===== config.mk =====
export PLATFORM = asap7
export DESIGN_NAME = pc_fetch_flat
export DESIGN_NICKNAME = d
export VERILOG_FILES = /design/src/rtl/mips_pkg.sv /design/src/rtl/pc_fetch_if.sv /design/src/rtl/npc_sel.sv /design/src/rtl/pc_fetch.sv /design/src/flat_wrapper.sv
export SDC_FILE = /design/constraint.sdc
export NUM_CORES = 1
export LEC_CHECK = 0
export ABC_CLOCK_PERIOD_IN_PS = 290
export BUFFER_PORTS_ARGS = -buffer_cell BUFx3_ASAP7_75t_R
export CAP_MARGIN = 20
export CORE_UTILIZATION = 35
export CORNER = BC
export DETAILED_ROUTE_END_ITERATION = 10
export GPL_TIMING_DRIVEN = 1
export HOLD_SLACK_MARGIN = 3.0
export PLACE_DENSITY = 0.68
export SYNTH_ARGS = -nofsm -noshare
export SYNTH_HDL_FRONTEND = slang
export SYNTH_SLANG_ARGS = --single-unit

===== constraint.sdc =====
# times in ps, capacitances in fF
create_clock -name clk -period 290 [get_ports clk]
set_input_delay 58 -clock clk [delete_from_list [all_inputs] [get_ports clk]]
set_output_delay 58 -clock clk [all_outputs]
set_load 1 [all_outputs]

===== src/rtl/mips_pkg.sv =====
// Shared constants and encodings for the MIPS front end: reset/exception
// addresses, word width, next-PC source codes and the redirect-buffer states.
package mips_pkg;

    localparam int          WORD_W         = 32;
    localparam logic [31:0] RESET_PC_DEF   = 32'h0000_3000;
    localparam logic [31:0] EXC_VECTOR_DEF = 32'h0000_4180;
    localparam int unsigned IM_BYTES_DEF   = 4096;

    // NPC_HOLD marks a stalled edge on which the PC register is not loaded.
    typedef enum logic [2:0] {
        NPC_SEQ  = 3'd0,
        NPC_BR   = 3'd1,
        NPC_J    = 3'd2,
        NPC_JR   = 3'd3,
        NPC_EXC  = 3'd4,
        NPC_ERET = 3'd5,
        NPC_PEND = 3'd6,
        NPC_HOLD = 3'd7
    } npc_src_t;

    typedef enum logic {
        ST_IDLE = 1'b0,
        ST_PEND = 1'b1
    } pend_state_t;

endpackage


===== src/rtl/pc_fetch_if.sv =====
// Control/redirect inputs and PC outputs of the fetch PC stage.
// slave is the fetch stage itself, master is the pipeline driving it.
interface pc_fetch_if;
    logic        stall_i;
    logic        br_taken_i;
    logic [31:0] br_target_i;
    logic        j_i;
    logic [25:0] j_index_i;
    logic [31:0] id_pc_plus4_i;
    logic        jr_i;
    logic [31:0] jr_target_i;
    logic        exc_i;
    logic        eret_i;
    logic [31:0] epc_i;
    logic [31:0] pc_o;
    logic [31:0] pc_plus4_o;
    logic        pend_o;
    logic        misalign_o;
    logic        range_err_o;
    logic [31:0] fetch_cnt_o;

    modport slave (
        input  stall_i, br_taken_i, br_target_i, j_i, j_index_i, id_pc_plus4_i,
               jr_i, jr_target_i, exc_i, eret_i, epc_i,
        output pc_o, pc_plus4_o, pend_o, misalign_o, range_err_o, fetch_cnt_o
    );

    modport master (
        output stall_i, br_taken_i, br_target_i, j_i, j_index_i, id_pc_plus4_i,
               jr_i, jr_target_i, exc_i, eret_i, epc_i,
        input  pc_o, pc_plus4_o, pend_o, misalign_o, range_err_o, fetch_cnt_o
    );
endinterface


===== src/rtl/npc_sel.sv =====
// Combinational next-PC selection: decodes the ID-stage redirect and picks
// the next PC and its source by priority exc > eret > stall > redirect > pending > seq.
module npc_sel
    import mips_pkg::*;
#(
    parameter logic [31:0] EXC_VECTOR = EXC_VECTOR_DEF
) (
    input  logic        i_exc,
    input  logic        i_eret,
    input  logic        i_stall,
    input  logic        i_br_taken,
    input  logic [31:0] i_br_target,
    input  logic        i_j,
    input  logic [25:0] i_j_index,
    input  logic [31:0] i_id_pc_plus4,
    input  logic        i_jr,
    input  logic [31:0] i_jr_target,
    input  logic [31:0] i_epc,
    input  logic        i_pend_valid,
    input  logic [31:0] i_pend_target,
    input  logic [31:0] i_pc,
    output logic        o_redir,
    output logic [31:0] o_redir_tgt,
    output logic [31:0] o_npc,
    output npc_src_t    o_src
);

    npc_src_t w_redir_src;
    logic     w_unused_pc4;

    // Only the region bits of PC+4 feed the jump target.
    assign w_unused_pc4 = &{1'b0, i_id_pc_plus4[27:0]};

    always_comb begin
        o_redir     = i_jr | i_j | i_br_taken;
        o_redir_tgt = i_br_target;
        w_redir_src = NPC_BR;
        if (i_jr) begin
            o_redir_tgt = i_jr_target;
            w_redir_src = NPC_JR;
        end else if (i_j) begin
            o_redir_tgt = {i_id_pc_plus4[31:28], i_j_index, 2'b00};
            w_redir_src = NPC_J;
        end
    end

    always_comb begin
        o_npc = i_pc + 32'd4;
        o_src = NPC_SEQ;
        if (i_exc) begin
            o_npc = EXC_VECTOR;
            o_src = NPC_EXC;
        end else if (i_eret) begin
            o_npc = i_epc;
            o_src = NPC_ERET;
        end else if (i_stall) begin
            o_npc = i_pc;
            o_src = NPC_HOLD;
        end else if (o_redir) begin
            o_npc = o_redir_tgt;
            o_src = w_redir_src;
        end else if (i_pend_valid) begin
            o_npc = i_pend_target;
            o_src = NPC_PEND;
        end
    end

endmodule


===== src/rtl/pc_fetch.sv =====
// Fetch PC register with redirect buffering across stalls, fetch counter and
// alignment/window flags for the 4 KiB instruction memory.
//   state   | meaning
//   ST_IDLE | no redirect buffered
//   ST_PEND | redirect captured during a stall, applied on the first unstalled edge
module pc_fetch
    import mips_pkg::*;
#(
    parameter logic [31:0] RESET_PC   = RESET_PC_DEF,
    parameter logic [31:0] EXC_VECTOR = EXC_VECTOR_DEF,
    parameter int unsigned IM_BYTES   = IM_BYTES_DEF
) (
    input  logic        clk,
    input  logic        rst,
    pc_fetch_if.slave   bus
);

    logic [31:0] r_pc;
    logic [31:0] r_pend_target;
    logic [31:0] r_fetch_cnt;
    pend_state_t r_state;

    logic        w_pend_valid;
    logic        w_redir;
    logic [31:0] w_redir_tgt;
    logic [31:0] w_npc;
    npc_src_t    w_src;
    logic        w_load;
    logic [31:0] w_pc_off;

    assign w_pend_valid = (r_state == ST_PEND);
    assign w_load       = (w_src != NPC_HOLD);

    npc_sel #(
        .EXC_VECTOR (EXC_VECTOR)
    ) u_npc_sel (
        .i_exc         (bus.exc_i),
        .i_eret        (bus.eret_i),
        .i_stall       (bus.stall_i),
        .i_br_taken    (bus.br_taken_i),
        .i_br_target   (bus.br_target_i),
        .i_j           (bus.j_i),
        .i_j_index     (bus.j_index_i),
        .i_id_pc_plus4 (bus.id_pc_plus4_i),
        .i_jr          (bus.jr_i),
        .i_jr_target   (bus.jr_target_i),
        .i_epc         (bus.epc_i),
        .i_pend_valid  (w_pend_valid),
        .i_pend_target (r_pend_target),
        .i_pc          (r_pc),
        .o_redir       (w_redir),
        .o_redir_tgt   (w_redir_tgt),
        .o_npc         (w_npc),
        .o_src         (w_src)
    );

    always_ff @(posedge clk or posedge rst) begin
        if (rst) begin
            r_pc          <= RESET_PC;
            r_pend_target <= RESET_PC;
            r_fetch_cnt   <= 32'd0;
            r_state       <= ST_IDLE;
        end else begin
            if (w_load) begin
                r_pc        <= w_npc;
                r_fetch_cnt <= r_fetch_cnt + 32'd1;
                r_state     <= ST_IDLE;
            end else if (w_redir) begin
                // Newest redirect seen during the stall replaces any older one.
                r_pend_target <= w_redir_tgt;
                r_state       <= ST_PEND;
            end
        end
    end

    // Unsigned offset from the window base: PCs below the base wrap and flag.
    assign w_pc_off        = r_pc - RESET_PC;
    assign bus.pc_o        = r_pc;
    assign bus.pc_plus4_o  = r_pc + 32'd4;
    assign bus.pend_o      = w_pend_valid;
    assign bus.misalign_o  = (r_pc[1:0] != 2'b00);
    assign bus.range_err_o = (w_pc_off >= 32'(IM_BYTES));
    assign bus.fetch_cnt_o = r_fetch_cnt;

endmodule


===== src/flat_wrapper.sv =====
// flat-port wrapper written by rule: the top's interface ports become plain ports
module pc_fetch_flat import mips_pkg::*;
#(
    parameter logic [31:0] RESET_PC   = RESET_PC_DEF,
    parameter logic [31:0] EXC_VECTOR = EXC_VECTOR_DEF,
    parameter int unsigned IM_BYTES   = IM_BYTES_DEF
)
  (clk, rst, bus_stall_i, bus_br_taken_i, bus_br_target_i, bus_j_i, bus_j_index_i, bus_id_pc_plus4_i, bus_jr_i, bus_jr_target_i, bus_exc_i, bus_eret_i, bus_epc_i, bus_pc_o, bus_pc_plus4_o, bus_pend_o, bus_misalign_o, bus_range_err_o, bus_fetch_cnt_o);
  pc_fetch_if bus_i ();
  input  logic clk;
  input  logic rst;
  input wire logic [$bits(bus_i.stall_i)-1:0] bus_stall_i;
  input wire logic [$bits(bus_i.br_taken_i)-1:0] bus_br_taken_i;
  input wire logic [$bits(bus_i.br_target_i)-1:0] bus_br_target_i;
  input wire logic [$bits(bus_i.j_i)-1:0] bus_j_i;
  input wire logic [$bits(bus_i.j_index_i)-1:0] bus_j_index_i;
  input wire logic [$bits(bus_i.id_pc_plus4_i)-1:0] bus_id_pc_plus4_i;
  input wire logic [$bits(bus_i.jr_i)-1:0] bus_jr_i;
  input wire logic [$bits(bus_i.jr_target_i)-1:0] bus_jr_target_i;
  input wire logic [$bits(bus_i.exc_i)-1:0] bus_exc_i;
  input wire logic [$bits(bus_i.eret_i)-1:0] bus_eret_i;
  input wire logic [$bits(bus_i.epc_i)-1:0] bus_epc_i;
  output wire logic [$bits(bus_i.pc_o)-1:0] bus_pc_o;
  output wire logic [$bits(bus_i.pc_plus4_o)-1:0] bus_pc_plus4_o;
  output wire logic [$bits(bus_i.pend_o)-1:0] bus_pend_o;
  output wire logic [$bits(bus_i.misalign_o)-1:0] bus_misalign_o;
  output wire logic [$bits(bus_i.range_err_o)-1:0] bus_range_err_o;
  output wire logic [$bits(bus_i.fetch_cnt_o)-1:0] bus_fetch_cnt_o;
  assign bus_i.stall_i = bus_stall_i;
  assign bus_i.br_taken_i = bus_br_taken_i;
  assign bus_i.br_target_i = bus_br_target_i;
  assign bus_i.j_i = bus_j_i;
  assign bus_i.j_index_i = bus_j_index_i;
  assign bus_i.id_pc_plus4_i = bus_id_pc_plus4_i;
  assign bus_i.jr_i = bus_jr_i;
  assign bus_i.jr_target_i = bus_jr_target_i;
  assign bus_i.exc_i = bus_exc_i;
  assign bus_i.eret_i = bus_eret_i;
  assign bus_i.epc_i = bus_epc_i;
  assign bus_pc_o = bus_i.pc_o;
  assign bus_pc_plus4_o = bus_i.pc_plus4_o;
  assign bus_pend_o = bus_i.pend_o;
  assign bus_misalign_o = bus_i.misalign_o;
  assign bus_range_err_o = bus_i.range_err_o;
  assign bus_fetch_cnt_o = bus_i.fetch_cnt_o;
  pc_fetch #(.RESET_PC(RESET_PC), .EXC_VECTOR(EXC_VECTOR), .IM_BYTES(IM_BYTES)) u_core (.clk(clk), .rst(rst), .bus(bus_i));
endmodule

# Word-level counts from Yosys, hierarchy flattened
# Cells that the tools add are included.
[classes]
magnitude_cmp = 1
mux = 16
reduce_logical = 4
n_eq_ne = 2
n_bitwise = 3
add_sub_neg = 3
[op_table]
columns = ["cell", "n"]
rows = [
  ["$mux 32", 7],
  ["$add 32x1->32 const B", 1],
  ["$add 32x3->32 const B", 1],
  ["$ge 32x13->1 const B", 1],
  ["$sub 32x14->32 const B", 1],
  ["$mux 3", 5],
  ["$mux 2", 2],
  ["$reduce_and 2->1", 2],
  ["$reduce_bool 2->1", 2],
  ["$ne 3x1->1 const B", 1],
  ["$ne 3x3->1 const B", 1],
  ["$mux 1", 2],
  ["$or 1x1->1", 2],
  ["$not 1->1", 1],
]
[totals]
register_bits = 97
out_inout_bits = 99
wordCells = 33
inputBits = 162

# Logic depth before layout (Yosys ltp)
# Gate-level depths: netlist of run 1.
[depth]
ltp_word = 9
mapped_depth = 8
mapped_depth_nobuf = 6

# By module
# From an unflattened synthesis of run 1, not the netlist that was laid out.
[unflattened]
hier_cells = 991
area_unflattened_um2 = 122.443
[by_module_without_submodules]
columns = ["mod", "cells_each", "seq_area_each_um2", "area_per_inst_um2", "n_inst"]
rows = [
  ["pc_fetch", 492, 36.771, 71.836, 1],
  ["npc_sel", 499, 0.000, 50.607, 1],
]

# Worst setup path after synthesis of run 1
# Ideal clock, no wire load.
[synth_path]
kind = "register to output"
start = "register u_core.r_pc[2], in the netlist u_core.bus.pc_o[2]"
end = "output bus_pc_plus4_o[27]"
arrival_time_ps = 205.8
path_stages_with_launch = 8
required_time_ps = 232.0
path_buffers = 2
slack_ps = 26.2
cell_sequence = "DFFASRHQNx1 BUFx3 OR4x1 BUFx3 OR3x1 OR4x1 NOR2x1 XNOR2x2"
[synth_via]
elab_chain_cells = 1
[synth_rtl]
columns = ["item", "line", "text"]
rows = [
  ["from (decl)", "pc_fetch.sv:18", "logic [31:0] r_pc;"],
  ["from (signal assigned)", "pc_fetch.sv:65", "r_pc <= w_npc;"],
  ["$add 32x3->32", "pc_fetch.sv:79", "assign bus.pc_plus4_o = r_pc + 32'd4;"],
  ["to (decl)", "flat_wrapper.sv:24", "output wire logic [$bits(bus_i.pc_plus4_o)-1:0] bus_pc_plus4_o;"],
]
# Every way passes these cells.

# Final worst setup path of run 1
# Same ends and word-level chain as after synthesis.

==> impl_metrics.csv, run 1 <==
group,metric,value,unit
status,run_status,"finished with violations",
status,violations,"negative setup slack",
place,io_buffers,232,
worst_setup_path,critical_path_class,"reg2out",
clock_tree,cts.hold.buffers_added,0,
synth,synthDominantCellAreaShare,35.7,%
synth,async_flop_share,100,%
floorplan,die_x,19.2,µm
drt,vias,9058,
floorplan,start_util,35.4,%
floorplan,dieArea,367,µm²
drt,drt_pass1_iterations,4,
synth,yosys_most_used_dff,"DFFASRHQNx1",
final_layout,final-instance-count-excl-fill,1289,
place,place.gp.congestion,0.610,
worst_setup_path,worst_path_dominant_cell_family,"simple AND/OR/NAND/NOR gates",
worst_setup_path,arrival,254,ps
power,p_leak,79.8,nW
final_layout,drive_above_1_share,45.1,%
power,clock_power_share,20.5,%
timing,timing_hold_violations_final,0,
timing,finalWorstSetupSlack,-21.6,ps
synth,synth_register_bits,97,
synth,post_synth_main_area_contributors,"DFFASRHQNx1 (36%), AO21x1 (7.1%), OAI21x1 (6.1%)",
global_route,grt_pass1_vias,8065,
timing,skew,4.17,ps
power,report.power.total,1.58,mW
clock_tree,root_buffer,"BUFx4",
timing,max_slew.worst_pin.slew,134,ps
final_layout,final_core_util,47.0,%
synth,syn-mean-instance-area,0.128,µm²
final_layout,area_growth_from_synthesis_to_layout,32.9,%
hold_path,hold_path_class,"in2async",
drt,wire_per_inst,2.34,µm
timing,final_max_slew_viol_count,0,
power,share_seq_of_total_power,38.3,%
final_layout,diodes,0,
power,power.density_cell_area,11600,nW/µm²
power,max-vdd-ir-drop,4.73,mV
synth,synth.most_common_cell,"INVx1",
place,pre_cts_slack,20.8,ps
power,sw_frac_of_total,35.7,%
timing,finalSetupTns,-235,ps
floorplan,core_region_area,291,µm²
clock_tree,clock_sinks,97,
synth,synth.cells.most_frequent,"INVx1 (111), DFFASRHQNx1 (97), AO21x1 (83)",
place,post-place-cells,1244,
timing,grt_setup_unrepaired,"yes",
worst_setup_path,critical_path.cell_chain,"OR4x2 -> OR3x1 -> OR4x1 -> NOR2x1 -> XNOR2x2 -> BUFx3",
synth,postSynthCellCount,802,
global_route,grt_start_max_net_pins,62,
floorplan,io-pin-count,261,
clock_tree,cts-buffers-inserted,9,
synth,syn_area,103,µm²
worst_setup_path,worst_setup_path_start_kind,"flop",
global_route,first_pass_grt_wire_length,4.47,mm
synth,yosysWarningCount,1,
synth,synth_sequential_area_ratio,35.7,%
synth,synth_cell_type_count,37,
drt,drt_iter0_markers,246,
timing,max_slew_margin,58.1,%
clock_tree,clock_tree.htree_level_count,3,
clock_tree,register_clock_pin_slew_on_the_reported_worst_setup_and_hold_paths,24,ps
final_layout,final_nets,1320,
worst_setup_path,slowest_delay,46,ps
power,cell_internal_pwr,1.02,mW
clock_tree,clkLatencyLatePin,52,ps
global_route,globalRouteOverflowTotal,0,
drt,wirelength,3.01,mm
place,hpwl,2.39,mm
worst_setup_path,critPathBufInv,1,
worst_setup_path,critPathCaptureType,"output pin",
drt,routed_via_density,7.03,
timing,achievable-frequency,3210,MHz
worst_setup_path,critical-path-slowest-cell,"DFFASRHQNx1",
drt,ant_nets,0,
power,switching_power,0.564,mW
global_route,grt_util_all_layers,9.78,%
floorplan,dieHeight,19.2,µm
power,power_frac_comb,41.2,%
worst_setup_path,timing.critical_path.required,232,ps
run,timing.max_cap.violations,0,
drt,number_of_drc_violations_after_detailed_routing,0,
clock_tree,cts_buffer_depth,2,
synth,synth_area_leader_cell,"DFFASRHQNx1",
timing,post_route_clock_period_utilization,107,%
clock_tree,cts_tree,"done",
worst_setup_path,worst-path-max-fanout,5,
timing,post-route-min-period,312,ps
timing,setup_violations,21,
floorplan,core.rowCount,63,
logic make-up (layout without fill, tap and decap cells):
group,count (synthesis),after routing,share of synthesized area [%]
AO/OA/AOI/OAI,268,268,28.7
AND/OR/NAND/NOR,227,227,20.0
buffers and inverters,165,430,8.65
flip-flops,97,97,35.7
XOR/XNOR,44,44,6.94
other,1,97,0.0425
routing by layer:
layer	wire length (µm)	GRT usage (%)
M2	1120	23.1
M4	414	3.94
M3	1360	18.3
M6	0	0
M7	0	0
M5	111	2.73
registers in the layout, summed over array words and instances (netlist names):
register,cells
u_core.bus.pc_o,32
u_core.bus.pend_o,1
u_core.r_pend_target,32
u_core.bus.fetch_cnt_o,32
timing repair:
action | in CTS | in global routing
setup buffers | 24 | 7
resized for setup | 9 | 6
pin swaps | 30 | 18
setup endpoints to repair | 21 | 22
layout make-up:
cell class,instances,area [µm²]
flip-flops and latches,97,36.8
multi-input cells,539,57.6
well taps,126,3.67
repair buffers,303,27.2
clock inverters,6,1.31
tie cells,97,4.24
inverters,111,4.87
fillers,1532,154
clock buffers,10,1.15
path summary, 6_finish.rpt:
check,cells past startpoint,start,endpoint,slack (ps)
hold reg to reg,1,u_core.r_pend_target[15],u_core.r_pend_target[15],40
setup / recovery,6,u_core.bus.pc_o[2],bus_pc_plus4_o[27],-22
hold / removal,2,rst,u_core.bus.pc_o[25],18
min in group clk,3,bus_epc_i[2],u_core.bus.pc_o[2],19
setup reg to reg,6,u_core.bus.fetch_cnt_o[3],u_core.bus.fetch_cnt_o[30],22
max in group asynchronous,3,rst,u_core.r_pend_target[31],189
stage by stage:
| stage | hold slack, ps | area, µm² |
|---|---|---|
| after floorplan | 37.3 | 107 |
| after global placement | 39.0 | 131 |
| after detailed placement | 39.3 | 131 |
| after CTS | 17.2 | 136 |
| after global routing | 16.7 | 137 |
| final | 18.2 | 137 |
power groups by stage:
stage          logic [mW]  registers [mW]  clock network (mW)
6_report            0.652           0.607               0.324
5_1_grt             0.681           0.613               0.341
4_1_cts             0.649           0.607               0.326
3_5_place_dp        0.636           0.621                   0
3_3_place_gp        0.631           0.619                   0
2_1_floorplan       0.406           0.619                   0
worst register-to-register path, stage by stage, from the launching register on:
cell         delay (ps)
DFFASRHQNx1          52
OR4x1                29
AO21x2               25
OR5x1                37
OR4x1                57
OR3x1                35
XNOR2x2              22
cells in the final DEF (no fill, tap or decap), types with 4 or more instances in the layout:
master / instances
AND2x2: 47
AND3x1: 4
AO21x1: 83
AO22x1: 7
AO32x1: 13
AOI21x1: 22
BUFx3: 291
BUFx4: 9
BUFx6f: 12
DFFASRHQNx1: 97
INVx1: 110
NAND2x1: 35
NOR2x1: 22
OA211x2: 43
OA21x2: 25
OAI21x1: 54
OAI22x1: 4
OR2x2: 31
OR3x1: 44
OR4x1: 26
TIEHIx1: 97
XNOR2x1: 6
XNOR2x2: 37
Power figures use the tool's default switching activity.
==> inputs of run 2 (changes only) <==
Settings changed: CTS_BUF_LIST set to BUFx4_ASAP7_75t_R, RECOVER_POWER set to 50.
==> run 2 against run 1 <==
Against the previous run:
- critical path type unchanged
- first-iteration DRC count is 11% higher
- largest cell class unchanged
- sequential power hardly changed
- power is 1.9% lower
- sequential share of layout area is 0.11 points higher
- the run still ends with negative setup slack unresolved
- non-clock buffer count stayed put
==> impl_metrics.csv, run 2 (synthesized netlist as in run 1, its figures left out) <==
group,metric,value,unit
status,run_status,"finished with violations",
status,violations,"negative setup slack",
hold_path,hold_path_class,"in2reg",
place,hpwl,2.39,mm
power,p_leak,79.0,nW
worst_setup_path,timing.critical_path.required,232,ps
drt,number_of_drc_violations_after_detailed_routing,0,
drt,wire_per_inst,2.33,µm
floorplan,core.rowCount,63,
drt,drt_iter0_markers,274,
final_layout,most_frequent_standard_cell_in_the_layout_excluding_fill_and_tap_cells,"BUFx3",
timing,post_route_clock_period_utilization,108,%
clock_tree,cts_tree,"done",
timing,setup_violations,21,
timing,finalWorstSetupSlack,-22.4,ps
worst_setup_path,critPathCaptureType,"output pin",
floorplan,die_x,19.2,µm
power,power.density_cell_area,11400,nW/µm²
timing,timing_hold_violations_final,0,
global_route,grt_pass1_vias,8056,
final_layout,final-instance-count-excl-fill,1289,
final_layout,finalInstanceArea,136,µm²
run,timing.max_cap.violations,0,
floorplan,start_util,35.4,%
place,placed_cell_area,131,µm²
drt,routed_via_density,6.95,
power,switching_power,0.563,mW
clock_tree,clock_sinks,97,
drt,ant_nets,0,
clock_tree,register_clock_pin_slew_on_the_reported_worst_setup_and_hold_paths,24,ps
global_route,grt_start_max_net_pins,62,
place,post-place-cells,1244,
final_layout,seq_area,36.8,µm²
floorplan,core_region_area,291,µm²
worst_setup_path,critical_path_class,"reg2out",
power,cell_internal_pwr,0.990,mW
final_layout,final_nets,1320,
final_layout,layout.cells.most_common_list,"BUFx3 (272), INVx1 (111), DFFASRHQNx1 (97), TIEHIx1 (97), AO21x1 (84)",
clock_tree,cts.hold.buffers_added,0,
floorplan,dieHeight,19.2,µm
timing,grt_setup_unrepaired,"yes",
worst_setup_path,worst_setup_path_start_kind,"flop",
drt,vias,8956,
final_layout,drive_above_1_share,44.9,%
clock_tree,clock_tree.htree_level_count,3,
timing,max_slew_margin,29.6,%
floorplan,io-pin-count,261,
clock_tree,root_buffer,"BUFx4",
place,place.gp.congestion,0.610,
power,sw_frac_of_total,36.2,%
floorplan,dieArea,367,µm²
final_layout,fill_cells,1546,
drt,wirelength,3.01,mm
timing,skew,4.31,ps
worst_setup_path,worst-r2r-setup-slack,18,ps
clock_tree,clkLatencyLatePin,52,ps
global_route,first_pass_grt_wire_length,4.47,mm
global_route,globalRouteOverflowTotal,0,
clock_tree,cts_buffer_depth,2,
power,power_frac_comb,41.5,%
timing,achievable-frequency,3200,MHz
timing,hold_ws,18.5,ps
worst_setup_path,arrival,254,ps
place,pre_cts_slack,20.8,ps
power,clock_power_share,19.4,%
final_layout,diodes,0,
timing,post-route-min-period,312,ps
timing,final_max_slew_viol_count,0,
clock_tree,cts-buffers-inserted,9,
final_layout,area_growth_from_synthesis_to_layout,32.3,%
worst_setup_path,worst-path-max-fanout,5,
place,io_buffers,232,
global_route,grt_util_all_layers,9.77,%
timing,max_slew.worst_pin.slew,225,ps
drt,drt_pass1_iterations,4,
final_layout,multiInputGateArea,57.6,µm²
power,share_seq_of_total_power,39.1,%
power,max-vdd-ir-drop,4.74,mV
[run 2: cell count changes in the layout (fill, tap and decap cells not counted), sizes merged]
cell  previous run  this run
BUF            313       312
INV            114       115
[run 2: path summary, 6_finish.rpt]
kind | from | end | cells after the start
worst max-delay path | u_core.bus.pc_o[2] | bus_pc_plus4_o[27] | 6
worst min-delay path | bus_epc_i[2] | u_core.bus.pc_o[2] | 3
worst max register to register | u_core.bus.fetch_cnt_o[3] | u_core.bus.fetch_cnt_o[30] | 6
worst min register to register | u_core.r_pend_target[12] | u_core.r_pend_target[12] | 1
max in group asynchronous | rst | u_core.r_pend_target[31] | 3
min in group asynchronous | rst | u_core.bus.pc_o[25] | 2
[run 2: worst max-delay path: stages, from the launching register on]
cell and delay [ps]:
DFFASRHQNx1 46, OR4x2 41, OR3x1 28, OR4x1 32, NOR2x1 13, XNOR2x2 26, BUFx3 13
[run 2: layout make-up]
| type | count | share of cell area (%) |
|---|---|---|
| tie | 97 | 3.11 |
| timing repair buffer | 303 | 19.7 |
| sequential | 97 | 27.0 |
| tap | 126 | 2.70 |
| clock inverter | 7 | 1.01 |
| multi-input combinational | 539 | 42.3 |
| clock buffer | 9 | 0.674 |
| inverter | 111 | 3.56 |
[run 2: routing by layer]
metal	track usage (%)	routed length [µm]
M2	23.0	1130
M3	18.4	1360
M4	4.20	411
M5	2.40	105
M6	0	0
M7	0	0
[run 2: power by group through the flow]
stage	logic, mW	registers, mW	clock network (mW)
6_report	0.644	0.607	0.302
5_1_grt	0.673	0.613	0.318
4_1_cts	0.649	0.607	0.304
3_5_place_dp	0.636	0.621	0
3_3_place_gp	0.631	0.619	0
2_1_floorplan	0.406	0.619	0
[run 2: through the flow]
stage,utilization (%),total power [mW],setup TNS (ps)
after floorplan,-,1.02,0
after global placement,45.0,1.25,0
after detailed placement,45.0,1.26,0
after CTS,46.6,1.56,-192
after global routing,46.8,1.60,-367
final,46.8,1.55,-242
[run 2: timing repair]
item	in CTS	in global routing
pin swaps	30	18
setup buffers	24	7
gates resized for setup	9	7
setup endpoints to repair	21	22
==> inputs of run 3 (changes only) <==
--- a/config.mk
+++ b/config.mk
@@ -8,5 +8,6 @@
 export ABC_CLOCK_PERIOD_IN_PS = 290
 export BUFFER_PORTS_ARGS = -buffer_cell BUFx3_ASAP7_75t_R
-export CAP_MARGIN = 20
+export CAP_MARGIN = 25
+export CORE_ASPECT_RATIO = 1.2
 export CORE_UTILIZATION = 35
 export CORNER = BC
==> constraint.sdc (replaced) <==
# times in ps, capacitances in fF
create_clock -name clk -period 290 [get_ports clk]
set_input_delay 58 -clock clk [delete_from_list [all_inputs] [get_ports clk]]
set_output_delay 58 -clock clk [all_outputs]
set_load 0.5 [all_outputs]
==> run 3 against run 2 <==
Against the previous run:
- the flow still finishes with violations (negative setup slack)
- global-route usage fell by 0.21 points
- cell area shrank 0.35%
- clock power decreased by 8.9%
- wire length fell by 3.6%
- fmax increased by 1.3%
- largest cell class unchanged
- largest power group unchanged
==> impl_metrics.csv, run 3 (synthesized netlist as in run 1, its figures left out) <==
group,metric,value,unit
status,run_status,"finished with violations",
status,violations,"negative setup slack",
power,p_leak,78.4,nW
worst_setup_path,critical_path.startpoint,"u_core.bus.pc_o[4]",
worst_setup_path,worstRegToRegCells,6,
worst_setup_path,worst_path_dominant_cell_family,"simple AND/OR/NAND/NOR gates",
floorplan,io-pin-count,261,
worst_setup_path,critical_path.cell_chain,"OR4x2 -> OR3x1 -> OR4x1 -> BUFx3 -> XNOR2x2 -> BUFx3",
worst_setup_path,worst_setup_path_start_kind,"flop",
worst_setup_path,critPathCaptureType,"output pin",
drt,drt_pass1_iterations,4,
global_route,globalRouteOverflowTotal,0,
timing,post_route_clock_period_utilization,106,%
drt,ant_nets,0,
floorplan,core.rowCount,69,
worst_setup_path,worstReg2RegEnd,"u_core.bus.fetch_cnt_o[24]",
floorplan,dieArea,367,µm²
clock_tree,root_buffer,"BUFx4",
global_route,grt_pass1_vias,8192,
power,max-vdd-ir-drop,4.99,mV
timing,finalWorstSetupSlack,-18.4,ps
power,power.density_cell_area,11100,nW/µm²
worst_setup_path,critical-path-slowest-cell,"DFFASRHQNx1",
power,share_seq_of_total_power,40.2,%
power,switching_power,0.528,mW
power,sw_frac_of_total,35.0,%
hold_path,hold_path_class,"in2reg",
worst_setup_path,worst_setup_path_endpoint,"bus_pc_plus4_o[26]",
timing,max_slew_margin,25.0,%
clock_tree,clkLatencyLatePin,51,ps
final_layout,area_growth_from_synthesis_to_layout,31.9,%
place,hpwl,2.35,mm
final_layout,layout.cells.most_common_list,"BUFx3 (291), INVx1 (111), DFFASRHQNx1 (97), TIEHIx1 (97), AO21x1 (84)",
final_layout,final-instance-count-excl-fill,1304,
power,report.power.total,1.51,mW
drt,routed_via_density,6.79,
power,cell_internal_pwr,0.983,mW
worst_setup_path,timing.critical_path.depth,6,
timing,timing_hold_violations_final,0,
timing,skew,3.71,ps
worst_setup_path,reg2reg_launch_point,"u_core.bus.fetch_cnt_o[3]",
global_route,first_pass_grt_wire_length,4.40,mm
worst_setup_path,critPathBufInv,2,
final_layout,finalInstanceArea,136,µm²
timing,grt_setup_unrepaired,"yes",
place,io_buffers,232,
worst_setup_path,worst-r2r-setup-slack,19,ps
worst_setup_path,critical_path_class,"reg2out",
final_layout,most_frequent_standard_cell_in_the_layout_excluding_fill_and_tap_cells,"BUFx3",
worst_setup_path,arrival,250,ps
floorplan,core_region_area,291,µm²
global_route,grt_util_all_layers,9.55,%
timing,final_max_slew_viol_count,0,
worst_setup_path,slowest_delay,47,ps
place,placed_cell_area,132,µm²
final_layout,drive_above_1_share,45.1,%
drt,wire_per_inst,2.22,µm
floorplan,dieHeight,20.8,µm
hold_path,hold_path_depth,3,
timing,setup_violations,20,
floorplan,die_x,17.7,µm
drt,number_of_drc_violations_after_detailed_routing,0,
drt,vias,8860,
worst_setup_path,timing.critical_path.required,232,ps
worst_setup_path,cp_common_cell,"BUFx3",
place,place.gp.congestion,0.557,
global_route,grt_start_max_net_pins,40,
timing,achievable-frequency,3240,MHz
clock_tree,cts_buffer_depth,2,
timing,post-route-min-period,308,ps
clock_tree,clock_tree.htree_level_count,3,
clock_tree,register_clock_pin_slew_on_the_reported_worst_setup_and_hold_paths,22,ps
floorplan,start_util,35.4,%
clock_tree,cts_tree,"done",
clock_tree,clock_sinks,97,
timing,max_slew.worst_pin.slew,240,ps
final_layout,final_nets,1323,
final_layout,diodes,0,
drt,wirelength,2.90,mm
place,pre_cts_slack,23.2,ps
run,timing.max_cap.violations,0,
clock_tree,cts-buffers-inserted,9,
worst_setup_path,worst-path-max-fanout,5,
power,clock_power_share,18.2,%
power,power_frac_comb,41.6,%
drt,drt_iter0_markers,105,
place,post-place-cells,1260,
==> run 3: per-stage QoR <==
stage | hold slack, ps | setup TNS (ps) | utilization (%)
5_1_grt | 16.4 | -336 | 46.7
2_1_floorplan | 37.3 | 0 | -
4_1_cts | 16.7 | -196 | 46.6
3_5_place_dp | 39.3 | 0 | 45.3
3_3_place_gp | 38.8 | 0 | 45.3
6_report | 19.1 | -198 | 46.7
==> run 3: repair_timing <==
item                       4_1_cts  5_1_grt
setup endpoints to repair       21       23
hold buffers                     0        0
pin swaps                       28       15
gates resized for setup          8        4
setup buffers                   22        7
==> run 3: worst min-delay path by stage <==
stage | start | end
after global placement | u_core.r_pend_target[12] | u_core.r_pend_target[12]
after CTS | bus_epc_i[2] | u_core.bus.pc_o[2]
final | bus_epc_i[2] | u_core.bus.pc_o[2]
after floorplan | u_core.r_pend_target[12] | u_core.r_pend_target[12]
after detailed placement | u_core.r_pend_target[12] | u_core.r_pend_target[12]
after global routing | bus_epc_i[2] | u_core.bus.pc_o[2]
==> run 3: cell type report <==
| class | count | area [µm²] |
|---|---|---|
| fillers | 1620 | 155 |
| clock inverters | 7 | 0.758 |
| flip-flops and latches | 97 | 36.8 |
| well taps | 138 | 4.02 |
| repair buffers | 306 | 26.8 |
| inverters | 111 | 4.86 |
| tie cells | 97 | 4.24 |
| clock buffers | 9 | 0.919 |
| multi-input cells | 539 | 57.4 |
==> run 3: power groups by stage <==
stage,sequential (mW),clock [mW],combinational (mW)
floorplan,0.619,0,0.393
global placement,0.619,0,0.616
detailed placement,0.621,0,0.621
CTS,0.607,0.278,0.631
global route,0.613,0.293,0.659
finish,0.607,0.275,0.629
==> run 3: layer usage <==
layer / track usage [%] / wire length, µm / vias to the layer above
M1: - / - / 3364
M4: 3.71 / 346 / 130
M2: 21.5 / 1040 / 4788
M3: 19.2 / 1410 / 578
M7: 0 / 0 / -
M5: 2.26 / 101 / 0
M6: 0 / 0 / 0
==> run 3: worst reg2reg max path, stage by stage (launching register included) <==
cell and delay, ps:
DFFASRHQNx1 53, OR4x1 29, AO21x1 27, OR5x1 40, OR4x1 54, OR3x1 34
XNOR2x2 22
